### src/rtl/mem_arbiter_pkg.sv
// Shared types and default widths for the two-requester RAM arbiter.
package mem_arb_pkg;

  localparam int DATA_W_DEF  = 16;
  localparam int ADDR_W_DEF  = 9;
  localparam int RAM_SEL_BIT = ADDR_W_DEF - 1;

  typedef enum logic {
    REQ_R0 = 1'b0,
    REQ_R1 = 1'b1
  } req_id_t;

  typedef enum logic [2:0] {
    IDLE    = 3'd0,
    RESP_R0 = 3'd1,
    RESP_R1 = 3'd2,
    ERR_R0  = 3'd3,
    ERR_R1  = 3'd4
  } resp_state_t;

endpackage

### src/rtl/mem_arbiter_if.sv
// Per-requester bus between a RAM client and the arbiter.
interface mem_req_if
  import mem_arb_pkg::*;
#(
  parameter int DATA_W = DATA_W_DEF,
  parameter int ADDR_W = ADDR_W_DEF
) ();
  // req is held with we/addr/wdata stable until gnt; req&gnt is the transfer.
  // rvalid/err are single-cycle responses one cycle after the transfer.
  logic              req;
  logic              we;
  logic [ADDR_W-1:0] addr;
  logic [DATA_W-1:0] wdata;
  logic              gnt;
  logic              rvalid;
  logic [DATA_W-1:0] rdata;
  logic              err;

  modport master (output req, we, addr, wdata, input gnt, rvalid, rdata, err);
  modport slave  (input req, we, addr, wdata, output gnt, rvalid, rdata, err);
endinterface

### src/rtl/rr_arbiter2.sv
// Two-way round-robin core: grants a lone requester, otherwise the priority owner.
module rr_arbiter2
  import mem_arb_pkg::*;
(
  input  logic [1:0] req,
  input  req_id_t    prio,
  output logic [1:0] gnt,
  output req_id_t    next_prio
);
  always_comb begin
    gnt       = 2'b00;
    next_prio = prio;
    case (req)
      2'b01:   gnt = 2'b01;
      2'b10:   gnt = 2'b10;
      2'b11:   gnt = (prio == REQ_R0) ? 2'b01 : 2'b10;
      default: gnt = 2'b00;
    endcase
    if (gnt[0])      next_prio = REQ_R1;
    else if (gnt[1]) next_prio = REQ_R0;
  end
endmodule

### src/rtl/mem_arbiter.sv
// Shares one registered-read RAM between instruction fetch (r0) and load/store (r1);
// the top address bit selects RAM (0) or off-RAM (1), the latter answered with an error pulse.
module mem_arbiter
  import mem_arb_pkg::*;
#(
  parameter int DATA_W = DATA_W_DEF,
  parameter int ADDR_W = ADDR_W_DEF
) (
  input  logic              clk,
  input  logic              reset,
  mem_req_if.slave          r0,
  mem_req_if.slave          r1,
  output logic [ADDR_W-2:0] ram_read_address,
  output logic [ADDR_W-2:0] ram_write_address,
  output logic              ram_write,
  output logic [DATA_W-1:0] ram_din,
  input  logic [DATA_W-1:0] ram_dout,
  output resp_state_t       dbg_state
);
  req_id_t           prio_q, prio_d, next_prio;
  resp_state_t       state_q, state_d;
  logic [ADDR_W-2:0] rd_addr_q, rd_addr_d;
  logic [1:0]        core_gnt, gnt;
  logic              any_gnt, win_sel, win_we, off_ram, rd_fire;
  logic [ADDR_W-1:0] win_addr;
  logic [DATA_W-1:0] win_wdata;
  logic              r0_valid, r1_valid;

  rr_arbiter2 u_rr (
    .req       ({r1.req, r0.req}),
    .prio      (prio_q),
    .gnt       (core_gnt),
    .next_prio (next_prio)
  );

  assign gnt       = core_gnt & {2{~reset}};
  assign any_gnt   = |gnt;
  assign win_sel   = gnt[1];
  assign win_we    = win_sel ? r1.we    : r0.we;
  assign win_addr  = win_sel ? r1.addr  : r0.addr;
  assign win_wdata = win_sel ? r1.wdata : r0.wdata;
  assign off_ram   = win_addr[ADDR_W-1];
  assign rd_fire   = any_gnt & ~win_we & ~off_ram;

  // The read port keeps its last address so idle/write cycles cause no new read.
  always_comb begin
    rd_addr_d = rd_addr_q;
    prio_d    = next_prio;
    state_d   = IDLE;
    if (rd_fire) rd_addr_d = win_addr[ADDR_W-2:0];
    if (any_gnt) begin
      if (off_ram)     state_d = win_sel ? ERR_R1  : ERR_R0;
      else if (!win_we) state_d = win_sel ? RESP_R1 : RESP_R0;
    end
  end

  always_ff @(posedge clk) begin
    if (reset) begin
      prio_q    <= REQ_R0;
      state_q   <= IDLE;
      rd_addr_q <= '0;
    end else begin
      prio_q    <= prio_d;
      state_q   <= state_d;
      rd_addr_q <= rd_addr_d;
    end
  end

  assign ram_read_address  = rd_addr_d;
  assign ram_write_address = win_addr[ADDR_W-2:0];
  assign ram_din           = win_wdata;
  assign ram_write         = any_gnt & win_we & ~off_ram;

  // Responses are masked while reset is high so an in-flight read is dropped.
  assign r0_valid  = (state_q == RESP_R0) & ~reset;
  assign r1_valid  = (state_q == RESP_R1) & ~reset;
  assign r0.gnt    = gnt[0];
  assign r1.gnt    = gnt[1];
  assign r0.rvalid = r0_valid;
  assign r1.rvalid = r1_valid;
  assign r0.rdata  = r0_valid ? ram_dout : '0;
  assign r1.rdata  = r1_valid ? ram_dout : '0;
  assign r0.err    = (state_q == ERR_R0) & ~reset;
  assign r1.err    = (state_q == ERR_R1) & ~reset;
  assign dbg_state = state_q;
endmodule

### src/flat_wrapper.sv
// flat-port wrapper written by rule: the top's interface ports become plain ports
module mem_arbiter_flat import mem_arb_pkg::*;
#(
  parameter int DATA_W = DATA_W_DEF,
  parameter int ADDR_W = ADDR_W_DEF
)
  (clk, reset, ram_read_address, ram_write_address, ram_write, ram_din, ram_dout, dbg_state, r0_req, r0_we, r0_addr, r0_wdata, r0_gnt, r0_rvalid, r0_rdata, r0_err, r1_req, r1_we, r1_addr, r1_wdata, r1_gnt, r1_rvalid, r1_rdata, r1_err);
  mem_req_if #(.DATA_W(DATA_W), .ADDR_W(ADDR_W)) r0_i ();
  mem_req_if #(.DATA_W(DATA_W), .ADDR_W(ADDR_W)) r1_i ();
  input  logic clk;
  input  logic reset;
  output logic [ADDR_W-2:0] ram_read_address;
  output logic [ADDR_W-2:0] ram_write_address;
  output logic ram_write;
  output logic [DATA_W-1:0] ram_din;
  input  logic [DATA_W-1:0] ram_dout;
  output resp_state_t dbg_state;
  input wire logic [$bits(r0_i.req)-1:0] r0_req;
  input wire logic [$bits(r0_i.we)-1:0] r0_we;
  input wire logic [$bits(r0_i.addr)-1:0] r0_addr;
  input wire logic [$bits(r0_i.wdata)-1:0] r0_wdata;
  output wire logic [$bits(r0_i.gnt)-1:0] r0_gnt;
  output wire logic [$bits(r0_i.rvalid)-1:0] r0_rvalid;
  output wire logic [$bits(r0_i.rdata)-1:0] r0_rdata;
  output wire logic [$bits(r0_i.err)-1:0] r0_err;
  input wire logic [$bits(r1_i.req)-1:0] r1_req;
  input wire logic [$bits(r1_i.we)-1:0] r1_we;
  input wire logic [$bits(r1_i.addr)-1:0] r1_addr;
  input wire logic [$bits(r1_i.wdata)-1:0] r1_wdata;
  output wire logic [$bits(r1_i.gnt)-1:0] r1_gnt;
  output wire logic [$bits(r1_i.rvalid)-1:0] r1_rvalid;
  output wire logic [$bits(r1_i.rdata)-1:0] r1_rdata;
  output wire logic [$bits(r1_i.err)-1:0] r1_err;
  assign r0_i.req = r0_req;
  assign r0_i.we = r0_we;
  assign r0_i.addr = r0_addr;
  assign r0_i.wdata = r0_wdata;
  assign r0_gnt = r0_i.gnt;
  assign r0_rvalid = r0_i.rvalid;
  assign r0_rdata = r0_i.rdata;
  assign r0_err = r0_i.err;
  assign r1_i.req = r1_req;
  assign r1_i.we = r1_we;
  assign r1_i.addr = r1_addr;
  assign r1_i.wdata = r1_wdata;
  assign r1_gnt = r1_i.gnt;
  assign r1_rvalid = r1_i.rvalid;
  assign r1_rdata = r1_i.rdata;
  assign r1_err = r1_i.err;
  mem_arbiter #(.DATA_W(DATA_W), .ADDR_W(ADDR_W)) u_core (.clk(clk), .reset(reset), .r0(r0_i), .r1(r1_i), .ram_read_address(ram_read_address), .ram_write_address(ram_write_address), .ram_write(ram_write), .ram_din(ram_din), .ram_dout(ram_dout), .dbg_state(dbg_state));
endmodule
### config.mk
export PLATFORM = asap7
export DESIGN_NAME = mem_arbiter_flat
export DESIGN_NICKNAME = d
export VERILOG_FILES = /design/src/rtl/mem_arbiter_pkg.sv /design/src/rtl/mem_arbiter_if.sv /design/src/rtl/rr_arbiter2.sv /design/src/rtl/mem_arbiter.sv /design/src/flat_wrapper.sv
export SDC_FILE = /design/constraint.sdc
export NUM_CORES = 1
export LEC_CHECK = 0
export BUFFER_PORTS_ARGS = -buffer_cell BUFx2_ASAP7_75t_R
export CORE_AREA = 0.8 0.8 7.8 8
export CORNER = TC
export CTS_CLUSTER_DIAMETER = 8
export DETAILED_ROUTE_END_ITERATION = 6
export DIE_AREA = 0 0 8.6 8.8
export GPL_TIMING_DRIVEN = 0
export PLACE_DENSITY = 0.88
export SKIP_LAST_GASP = 1
export SLEW_MARGIN = 20
export SYNTH_ARGS = -nofsm -noshare
export SYNTH_HDL_FRONTEND = slang
export SYNTH_SLANG_ARGS = --single-unit
### constraint.sdc
# times in ps, capacitances in fF
create_clock -name clk -period 320 [get_ports clk]
set_input_delay 16 -clock clk [delete_from_list [all_inputs] [get_ports clk]]
set_output_delay 16 -clock clk [all_outputs]
set_load 1 [all_outputs]
# After elaboration in Yosys (flattened, before gate mapping)
# Cells that the tools add are included.
[totals]
reg_bits = 12
wordCells = 40
[op_classes]
eq_ne = 7
mux = 14
bitwise = 13
reduce_logical = 3
[op_table]
columns = ["op", "n"]
rows = [
  ["$mux 16", 3],
  ["$mux 3", 3],
  ["$mux 9", 1],
  ["$and 1x1->1", 8],
  ["$mux 8", 1],
  ["$eq 3x2->1 const B", 2],
  ["$pmux 2 s3", 1],
  ["$eq 2x2->1 const B", 2],
  ["$mux 2", 2],
  ["$not 1->1", 4],
  ["$reduce_or 2->1", 2],
  ["$eq 3x1->1 const B", 1],
  ["$eq 3x3->1 const B", 1],
  ["$mux 1", 3],
  ["$and 2x2->2", 1],
  ["$eq 2x1->1 const B", 1],
  ["$reduce_bool 2->1", 1],
]

# Logic depth before layout (Yosys ltp)
# Gate-level depths: netlist of run 1.
[logic_depth]
depth_word = 8
mapped_depth = 7
ltp_nobuf = 6

# Modules after synthesis
# From an unflattened synthesis of run 1, not the netlist that was laid out.
[hier_totals]
cells_unflattened = 165
area_unflattened_um2 = 17.540
[modules_own_cells]
columns = ["module", "n_inst", "cells_each", "area_each_um2"]
rows = [
  ["mem_arbiter", 1, 159, 16.913],
  ["rr_arbiter2", 1, 6, 0.627],
]

# Worst setup path before layout of run 1
# Ideal clock, no wire load.
[synth_path]
kind = "register -> register"
startpoint = "register u_core.prio_q"
endpoint = "register u_core.rd_addr_q[5]"
setup_ps = 20.1
t_arrival_ps = 229.4
setup_slack_ps = 70.4
path_stages_with_launch = 7
path_buffers = 1
period_less_slack_ps = 249.6
path_cell_list = "DFFHQNx1 NAND2x2 AND4x1 AOI21x1 NAND2x2 BUFx6f OA211x2"
[synth_via]
elab_chain_cells = 8
elab_cells_between_ends = 11
classes_between = "mux: 5; bitwise: 5; reduce/logical: 1"
[synth_rtl]
columns = ["item", "line", "text"]
rows = [
  ["start, declared", "mem_arbiter.sv:20", "req_id_t prio_q, prio_d, next_prio;"],
  ["start signal, assigned", "mem_arbiter.sv:63", "prio_q <= prio_d;"],
  ["$mux 2 *", "rr_arbiter2.sv:16", "2'b11: gnt = (prio == REQ_R0) ? 2'b01 : 2'b10;"],
  ["$pmux 2 s3 *", "rr_arbiter2.sv:13", "case (req)"],
  ["$and 2x2->2 *", "mem_arbiter.sv:36", "assign gnt = core_gnt & {2{~reset}};"],
  ["$mux 1", "mem_arbiter.sv:39", "assign win_we = win_sel ? r1.we : r0.we;"],
  ["$not 1->1", "mem_arbiter.sv:43", "assign rd_fire = any_gnt & ~win_we & ~off_ram;"],
  ["$and 1x1->1 (2 in series)", "mem_arbiter.sv:43", ""],
  ["$mux 8 *", "mem_arbiter.sv:50", "if (rd_fire) rd_addr_d = win_addr[ADDR_W-2:0];"],
  ["end signal, assigned", "mem_arbiter.sv:65", "rd_addr_q <= rd_addr_d;"],
  ["end, declared", "mem_arbiter.sv:22", "logic [ADDR_W-2:0] rd_addr_q, rd_addr_d;"],
]
# Mark *: on every way between the ends. The rest lies on a longest branch, timed or not.
# A chain may end at the register's enable or synchronous reset.

# Worst setup path in the final report of run 1
[layout_path]
startpoint = "register u_core.prio_q"
endpoint = "output port ram_read_address[3]"
[layout_via]
elab_chain_cells = 8
elab_cells_between_ends = 11
classes_between = "mux: 5; bitwise: 5; reduce/logical: 1"
[layout_rtl]
columns = ["item", "line", "text"]
rows = [
  ["$mux 2 *", "rr_arbiter2.sv:16", ""],
  ["$pmux 2 s3 *", "rr_arbiter2.sv:13", ""],
  ["$and 2x2->2 *", "mem_arbiter.sv:36", ""],
  ["$mux 1", "mem_arbiter.sv:39", ""],
  ["$not 1->1", "mem_arbiter.sv:43", ""],
  ["$and 1x1->1 (2 in series)", "mem_arbiter.sv:43", ""],
  ["$mux 8 *", "mem_arbiter.sv:50", ""],
  ["end, declared", "flat_wrapper.sv:12", "output logic [ADDR_W-2:0] ram_read_address;"],
]
# Marked as above.

==> results of run 1 <==
==> metal layers <==
| layer | wire length [um] | part of all wire (%) | GRT usage, % | up-vias |
|---|---|---|---|---|
| M1 | - | - | - | 858 |
| M2 | 185 | 34 | 15.3 | 920 |
| M3 | 211 | 39 | 15.7 | 193 |
| M4 | 114 | 21 | 7.68 | 38 |
| M5 | 31 | 5.7 | 3.72 | 0 |
| M6 | 0 | 0 | 0 | 0 |
| M7 | 0 | 0 | 0 | - |
==> layout make-up <==
class                      count  area [sq um]  share of cell area (%)
tap                           52          1.52                    5.00
buffer                         9         0.933                    3.08
inverter                      20         0.919                    3.03
multi-input combinational    125          11.9                    39.4
timing repair buffer         152          11.2                    36.8
sequential                    12          3.50                    11.5
clock buffer                   4         0.335                    1.11
==> final timing paths <==
kind                               endpoint  slack, ps
min              u_core.prio_q$_SDFFE_PP0P_          4
min reg2reg  u_core.rd_addr_q[1]$_SDFF_PP0_         95
max                     ram_read_address[3]         14
max reg2reg  u_core.rd_addr_q[5]$_SDFF_PP0_         75
==> what timing repair did <==
item,4_1_cts,5_1_grt
hold buffers,2,0
hold endpoints to repair,2,0
pin swaps,1,2
setup buffers,2,3
setup endpoints to repair,15,15
==> power by group through the flow <==
| stage | logic [uW] | clock network (uW) | registers, uW |
|---|---|---|---|
| 4_1_cts | 76.1 | 31.5 | 48.9 |
| 5_1_grt | 80.4 | 33.2 | 49.0 |
| 3_3_place_gp | 73.9 | 0 | 50.8 |
| 3_5_place_dp | 74.5 | 0 | 50.8 |
| 6_report | 76.5 | 30.8 | 48.8 |
| 2_1_floorplan | 39.3 | 0 | 50.7 |
==> registers in the layout, indices dropped and copies added, names as in the netlist <==
| name | cells |
|---|---|
| u_core.dbg_state | 3 |
| u_core.prio_q | 1 |
| u_core.rd_addr_q | 8 |
==> kinds of logic after synthesis <==
| group | Yosys count |
|---|---|
| simple gates | 69 |
| compound gates | 56 |
| buf+inv | 29 |
| flops | 12 |
==> through the flow <==
step                      instance area [sq um]  hold slack [ps]  util (%)
after floorplan                            17.3             23.0         -
after global placement                     29.4             43.6      60.1
after detailed placement                   29.4             43.9      60.1
after CTS                                  30.0             2.13      61.4
after global routing                       30.3            0.580      62.0
final                                      30.3             3.68      62.0
==> placed cells by master (no fill, tap or decap) <==
cell      count
INVx1        18
INVx3         1
AND2x2       59
DFFHQNx1     12
OR4x1         1
NAND2x2       2
AO21x2        6
OAI21x1       1
NAND3x2       1
OA211x2      10
AOI21x1       1
AND3x1        1
OA21x2       12
AND4x1        4
BUFx3         6
AO21x1       26
OR3x1         1
BUFx6f        3
INVx2         1
BUFx4f        2
BUFx2       154
==> worst register-to-register path: stages, from the launching register on <==
cell      delay (ps)
DFFHQNx1          64
BUFx3             26
OA211x2           31
OA21x2            26
BUFx6f            22
NAND2x2           15
BUFx6f            24
OA211x2           27
==> key figures, run 1 <==
Pwr
  • Lkg Pwr: approximately 0.033 uW
  • Internal Power: 109 uW
  • NetSw: roughly 47 uW
  • Comb pwr share: 49.0%
  • Clock network power share: 19.7%
  • Switching Share: roughly 30%
  • Total chip power: 156 uW
  • VDD IR max: 1.30 mV
  • Seq pwr share: 31.3%
  • Pwr dens: 5150 mW/mm^2

Drt
  • Routed len/inst: about 1.4 um
  • Via density: 5.37
  • DR pass1 iterations: 3
  • Starting DRT DRC Count: 18
  • Antenna viol nets, final: 0
  • Via count: 2,009
  • Total wire length: 542 um
  • Remaining DRCs: 0

Hold path
  • Min-delay src: r0_req
  • Worst Hold Class: in2reg
  • Hold Path Depth: 2

Global route
  • First-pass GRT wire length: 848 um
  • Vias in the first global route: 2,001
  • Largest net degree at the start of global routing: 11
  • Total GRT Usage: 8.60%
  • Gr ovfl total: 0

Layout
  • # fillers: 283
  • Fin nets: 395
  • Area grow syn2layout: 75.2%
  • Ratio of cells with drive above 1 in the final layout: 79.8%
  • # diodes: 0
  • Final std cells w/o fill: 374

Critical path
  • Crit path cell chain: BUFx3 -> OA211x2 -> OA21x2 -> BUFx6f -> NAND2x2 -> BUFx6f -> OA21x2 -> BUFx2
  • Reg-to-reg critical path startpoint: u_core.prio_q$_SDFFE_PP0P_
  • CP Buf/Inv Count: 4
  • Worst reg-to-reg path cell count: 7
  • CP endpoint kind: output port
  • Crit Path Max Fanout: 10
  • Critical path depth: 8
  • Worst path top cell family by delay: buffers and inverters
  • Arrival @ worst endpoint: 290 ps
  • Setup Crit Path Kind: reg2out
  • Crit path from: u_core.prio_q$_SDFFE_PP0P_
  • WP data required: 304 ps
  • CP Launch Type: flop
  • Critical Path Max Stage Delay: about 64 ps
  • Slowest cell on crit path: DFFHQNx1

Floorplanning
  • Die area: 75.7 sq um
  • IO Pins: between 100 and 150
  • Core Footprint: 48.9 sq um
  • Die height: 8.80 um
  • Num rows: 26
  • Initial cell density of the core: 35.4%
  • Die width: ~8.6 um

Clock network
  • CTS tree: done
  • Skew-Pair Late Insertion Delay: between 40 and 50 ps
  • CTS root buf: BUFx2
  • H-tree level count: 1
  • Worst-path clk slew: around 24 ps
  • CTS Buf Count: 3
  • Cells resized by post-CTS repair: 0
  • Clock sink count: 12
  • Maximum clock path buffer count: 2

Synth
  • Synthesized area: 17.3 sq um
  • Post-synthesis adder-cell area fraction: 0%
  • Flops & latches, synth: 12
  • Post-synthesis xor/xnor area fraction: 0%
  • Post-synthesis compound-gate area fraction: 31.9%
  • Synth area leader: AND2x2
  • Area share of the largest cell type after synthesis: 29.8%
  • Cell with the most instances after synthesis: AND2x2
  • Top post-synthesis cells by count: 59 x AND2x2, 26 x AO21x1, 18 x INVx1
  • Synthesized-area fraction occupied by and/or/nand/nor cells: 37.2%
  • Average size of a mapped cell: between 0.1 and 0.15 sq um
  • Largest family of logic cells by synthesized area: simple AND/OR/NAND/NOR gates
  • Async set-reset flop share out of synthesis: 0%
  • Post-synthesis cell count: ~170
  • Synth cell types: 21
  • Top FF cell, synth: DFFHQNx1
  • Register area share after synthesis: 20.2%
  • Post-synthesis net count: 238
  • Yosys warnings: 1
  • Synth area leaders: AND2x2 30%, DFFHQNx1 20%, AO21x1 13%, OA21x2 7.1%, OA211x2 6.7%

Placement
  • Post-DP HPWL: 485 um
  • Placed Cells: 363
  • Final Wtd Congestion: approximately 0.56
  • Port bufs: about 150
  • Pre-CTS setup slack: ~35 ps

STA
  • Fmax: 3270 MHz
  • Fin crit share: 95.6%
  • Final number of setup-violating endpoints: 0
  • RSZ-0062 raised after global routing: false
  • Rel. slew slack: 83.7%
  • Setup Skew: 2.23 ps
  • Fin. max-slew vios: 0
  • Post-layout min period: 306 ps
  • Hold Fails Final Rpt: 0
  • Final setup TNS: 0 ps
  • Worst setup margin: 14.2 ps
  • Worst slew pin tran: 52.1 ps

Run
  • Max Cap Viol: 0

Outcome
  • Status: complete, no violations
Note: power is estimated with default switching activity, not from simulation.
==> run 2: changes to the inputs <==
Settings changed: PLACE_DENSITY 0.88 to 0.76.
==> key figures, run 2 (synthesized netlist as in run 1, its figures left out) <==
Critical path
  • Reg-to-reg critical path startpoint: u_core.prio_q$_SDFFE_PP0P_
  • CP Launch Type: flop
  • Crit path from: u_core.prio_q$_SDFFE_PP0P_
  • CP Capture Point: ram_read_address[2]
  • RR Endpoint: u_core.rd_addr_q[0]$_SDFF_PP0_
  • Crit Path Max Fanout: 6
  • CP endpoint kind: output port
  • Arrival @ worst endpoint: 289 ps
  • Critical Path Max Stage Delay: 66 ps
  • Crit path cell chain: BUFx3 -> OA211x2 -> OA21x2 -> NAND2x2 -> BUFx6f -> OA21x2 -> BUFx2
  • Worst reg-to-reg path cell count: 7
  • Setup Crit Path Kind: reg2out
  • WP data required: 304 ps
  • Slowest cell on crit path: DFFHQNx1
  • CP dominant cell by count: OA21x2
  • Setup slack, reg-to-reg: 60 ps

STA
  • Post-layout min period: slightly above 300 ps
  • Rel. slew slack: about 83%
  • Setup Skew: 0.658 ps
  • Fin crit share: between 90% and 100%
  • Final setup TNS: 0 ps
  • WHS: 5.89 ps
  • Fmax: 3280 MHz
  • RSZ-0062 raised after global routing: false
  • Hold Fails Final Rpt: 0
  • Fin. max-slew vios: 0
  • Worst slew pin tran: between 50 and 60 ps
  • Final number of setup-violating endpoints: 0

Floorplanning
  • Die area: 75.7 sq um
  • Die width: 8.60 um
  • Die height: just under 9 um
  • IO Pins: 146
  • Core Footprint: 48.9 sq um
  • Num rows: 26
  • Initial cell density of the core: 35.4%

Layout
  • Area of the multi-input gates: 11.9 sq um
  • Most frequent cells in the layout: 154 x BUFx2, 59 x AND2x2, 26 x AO21x1
  • Most common cell after layout, fill and taps aside: BUFx2
  • # fillers: 300
  • Fin nets: 397
  • # diodes: 0
  • Max FFs per register: 8
  • Register with the most flip-flops: u_core.rd_addr_q
  • Seq. cell area: between 3 and 4 sq um
  • Area grow syn2layout: 75.9%
  • Ratio of cells with drive above 1 in the final layout: 79.9%
  • Final Cell Area: 30.4 sq um
  • Final std cells w/o fill: between 300 and 400

Hold path
  • Hold Path Depth: 2
  • Worst Hold Class: in2reg

Drt
  • Total wire length: 539 um
  • Routed len/inst: 1.44 um
  • Antenna viol nets, final: 0
  • DR pass1 iterations: 4
  • Via count: around 2,000
  • M3 wire length: 207 um
  • Starting DRT DRC Count: 26
  • M2 Wirelength: just under 200 um
  • Remaining DRCs: 0
  • DR WL M4: 104 um
  • Via density: 5.39

Clock network
  • CTS root buf: BUFx2
  • CTS Buf Count: 3
  • H-tree level count: 1
  • Maximum clock path buffer count: 2
  • Skew-Pair Late Insertion Delay: 39 ps
  • CTS tree: done
  • Worst-path clk slew: 20 ps
  • Clock sink count: 12

Placement
  • Port bufs: 145
  • Post-DP HPWL: 469 um
  • Final Wtd Congestion: around 0.56
  • Placed Cells: 363
  • Post-DP Area: 29.4 sq um

Pwr
  • Pwr dens: between 4000 and 5000 mW/mm^2
  • VDD IR max: roughly 1.1 mV
  • Lkg Pwr: 0.0330 uW

Global route
  • Total GRT Usage: around 8.4%
  • Largest net degree at the start of global routing: 11
  • Vias in the first global route: 2,023
  • Gr ovfl total: 0
  • First-pass GRT wire length: 845 um

Run
  • Max Cap Viol: 0

Outcome
  • Status: complete, no violations
## run 2: cell type report
| class | instances | share of cell area, % |
|---|---|---|
| plain buffers | 8 | 2.59 |
| multi-input cells | 125 | 39.3 |
| flip-flops and latches | 12 | 11.5 |
| clock buffers | 3 | 0.719 |
| repair buffers | 155 | 37.9 |
| well taps | 52 | 4.99 |
| inverters | 20 | 3.02 |
## run 2: through the flow
step | utilization [%] | setup slack (ps) | power [uW]
after floorplan | - | 70.4 | 90.0
after global placement | 60.1 | 34.9 | 125
after detailed placement | 60.1 | 37.1 | 125
after CTS | 61.0 | 0.0877 | 149
after global routing | 62.2 | 6.49 | 155
final | 62.2 | 15.2 | 150
## run 2: routing by layer
layer / global-route usage [%] / part of all wire [%] / up-vias
M7: 0 / 0 / -
M6: 0 / 0 / 0
M5: 3.44 / 5.8 / 0
M4: 6.01 / 19 / 45
M3: 14.8 / 38 / 202
M2: 16.9 / 36 / 914
M1: - / - / 861
## run 2: how the worst min path moves through the flow
stage	endpoint	startpoint
floorplan	u_core.dbg_state[2]$_SDFF_PP0_	r1_addr[8]
global placement	u_core.dbg_state[2]$_SDFF_PP0_	r1_addr[8]
finish	u_core.prio_q$_SDFFE_PP0P_	r0_req
global route	u_core.prio_q$_SDFFE_PP0P_	r0_req
detailed placement	u_core.dbg_state[2]$_SDFF_PP0_	r1_addr[8]
CTS	u_core.prio_q$_SDFFE_PP0P_	r0_req
## run 2: worst max-delay path: cells and delay by family, from the launching register on
| family | cells | cell delay, ps |
|---|---|---|
| compound gates | 3 | 86 |
| flops | 1 | 66 |
| buf+inv | 3 | 70 |
| simple gates | 1 | 24 |
## run 2: report_power, final
part	total [uW]	internal (uW)	switching, uW
Combinational	76.9	46.7	30.2
Sequential	49.0	47.6	1.38
Clock	23.7	9.70	14.0
## run 2: timing repair
item | in CTS | in global routing
hold buffers | 2 | 0
cloned | 0 | 1
pin swaps | 1 | 3
setup buffers | 1 | 6
endpoints found under the setup margin | 8 | 15
resized for setup | 0 | 2
endpoints found under the hold margin | 2 | 0
==> run 3: changes to the inputs <==
Clock period 320 ps to 305 ps, I/O delays scaled along.
==> key figures, run 3 (synthesized netlist as in run 1, its figures left out) <==
Layout
  • Most common cell after layout, fill and taps aside: BUFx2
  • # diodes: 0
  • Fin nets: 395
  • Area of the multi-input gates: around 12 sq um
  • Final Cell Area: 30.4 sq um
  • Most frequent cells in the layout: 147 x BUFx2, 59 x AND2x2, 26 x AO21x1
  • Seq. cell area: 3.50 sq um
  • Register with the most flip-flops: u_core.rd_addr_q
  • Max FFs per register: 8
  • Ratio of cells with drive above 1 in the final layout: 79.8%
  • Area grow syn2layout: 75.8%
  • # fillers: 297

Drt
  • Via count: around 2,000
  • Routed len/inst: 1.42 um
  • Antenna viol nets, final: 0
  • Remaining DRCs: 0
  • Via density: 5.43
  • Total wire length: 528 um
  • Starting DRT DRC Count: 16
  • DR pass1 iterations: 3

STA
  • Fmax: 3330 MHz
  • Worst slew pin tran: 57.3 ps
  • RSZ-0062 raised after global routing: true
  • WHS: 6.13 ps
  • Setup Skew: 0.541 ps
  • Hold Fails Final Rpt: 0
  • Post-layout min period: 300 ps
  • Fin. max-slew vios: 0
  • Worst setup margin: 4.59 ps
  • Final setup TNS: 0 ps
  • Rel. slew slack: between 80% and 90%
  • Fin crit share: between 90 and 100%
  • Final number of setup-violating endpoints: 0

Global route
  • Vias in the first global route: 2,033
  • GR Layer Usage M4: 6.07%
  • Routing usage on M2: 16.8%
  • Largest net degree at the start of global routing: 17
  • GR Util M3: about 15%
  • Gr ovfl total: 0
  • Total GRT Usage: under 10%
  • First-pass GRT wire length: 849 um
  • GRT busiest layer: M2

Run
  • Max Cap Viol: 0

Pwr
  • Pwr dens: ~5200 mW/mm^2
  • Lkg Pwr: around 0.033 uW
  • VDD IR max: around 1.1 mV

Placement
  • Final Wtd Congestion: 0.557
  • Post-DP Area: slightly below 30 sq um
  • Port bufs: 145
  • Pre-CTS setup slack: ~23 ps
  • Post-DP HPWL: 469 um

Floorplanning
  • Die area: between 70 and 80 sq um
  • Num rows: 26
  • Initial cell density of the core: a little over a third
  • Core Footprint: 48.9 sq um
  • Die width: 8.60 um
  • Die height: a little under 9 um
  • IO Pins: 146

Hold path
  • Worst Hold Class: in2reg

Critical path
  • Slowest cell on crit path: DFFHQNx1
  • Crit path cell chain: NAND2x2 -> AND4x1 -> AOI21x1 -> BUFx3 -> AO21x1 -> OA21x2 -> BUFx2
  • CP Launch Type: flop
  • CP endpoint kind: output port
  • Critical Path Max Stage Delay: 69 ps
  • Arrival @ worst endpoint: 285 ps
  • WP data required: 290 ps
  • Setup Crit Path Kind: reg2out
  • Crit Path Max Fanout: 8

Clock network
  • H-tree level count: 1
  • CTS root buf: BUFx2
  • Worst-path clk slew: around 20 ps
  • CTS Buf Count: 3
  • Skew-Pair Late Insertion Delay: about 39 ps
  • Maximum clock path buffer count: 2
  • CTS tree: done
  • Clock sink count: 12

Outcome
  • Status: complete, no violations
run 3: changes by cell type in the layout (fill, tap and decap cells not counted), sizes merged:
| cell | before | now |
|---|---|---|
| BUF | 166 | 164 |
run 3: power breakdown:
group          internal [uW]  leakage, uW  switching (uW)
Combinational           49.6       0.0302            31.6
Sequential              50.0      0.00268            1.52
Clock                   10.2     0.000205            14.5
run 3: stage by stage:
| step | total power [uW] | cells | util (%) |
|---|---|---|---|
| after CTS | 157 | 372 | 61.5 |
| after global routing | 163 | 373 | 62.2 |
| after global placement | 131 | 363 | 60.1 |
| after floorplan | 94.4 | 166 | - |
| final | 157 | 373 | 62.2 |
| after detailed placement | 131 | 363 | 60.1 |
run 3: area by class of cell:
| class | instances | share of cell area [%] |
|---|---|---|
| clock buffers | 3 | 0.719 |
| repair buffers | 153 | 37.6 |
| flip-flops and latches | 12 | 11.5 |
| well taps | 52 | 4.99 |
| multi-input cells | 125 | 39.3 |
| plain buffers | 8 | 2.83 |
| inverters | 20 | 3.02 |
run 3: final timing paths:
| kind | startpoint | endpoint | slack (ps) | cells after the start |
|---|---|---|---|---|
| setup / recovery | u_core.prio_q$_SDFFE_PP0P_ | ram_read_address[3] | 5 | 7 |
| hold reg to reg | u_core.prio_q$_SDFFE_PP0P_ | u_core.prio_q$_SDFFE_PP0P_ | 82 | 2 |
| setup reg to reg | u_core.prio_q$_SDFFE_PP0P_ | u_core.rd_addr_q[7]$_SDFF_PP0_ | 57 | 6 |
| hold / removal | r0_we | u_core.dbg_state[0]$_SDFF_PP0_ | 6 | 3 |
run 3: worst max-delay path, delay by kind of cell, from the launching register on:
kind / cells / cell delay, ps
simple gates: 2 / 62
buf+inv: 2 / 51
flops: 1 / 69
compound gates: 3 / 62
run 3: what timing repair did:
item,in CTS,in global routing
setup buffers,5,1
setup endpoints to repair,15,18
pin swaps,3,7
hold buffers,2,0
hold endpoints to repair,2,0
resized for setup,0,9
run 3: layer usage:
layer  vias up  routed length [um]
M4          45                  99
M2         938                 193
M6           0                   0
M5           0                  31
M1         857                   -
M3         185                 203
M7           -                   0
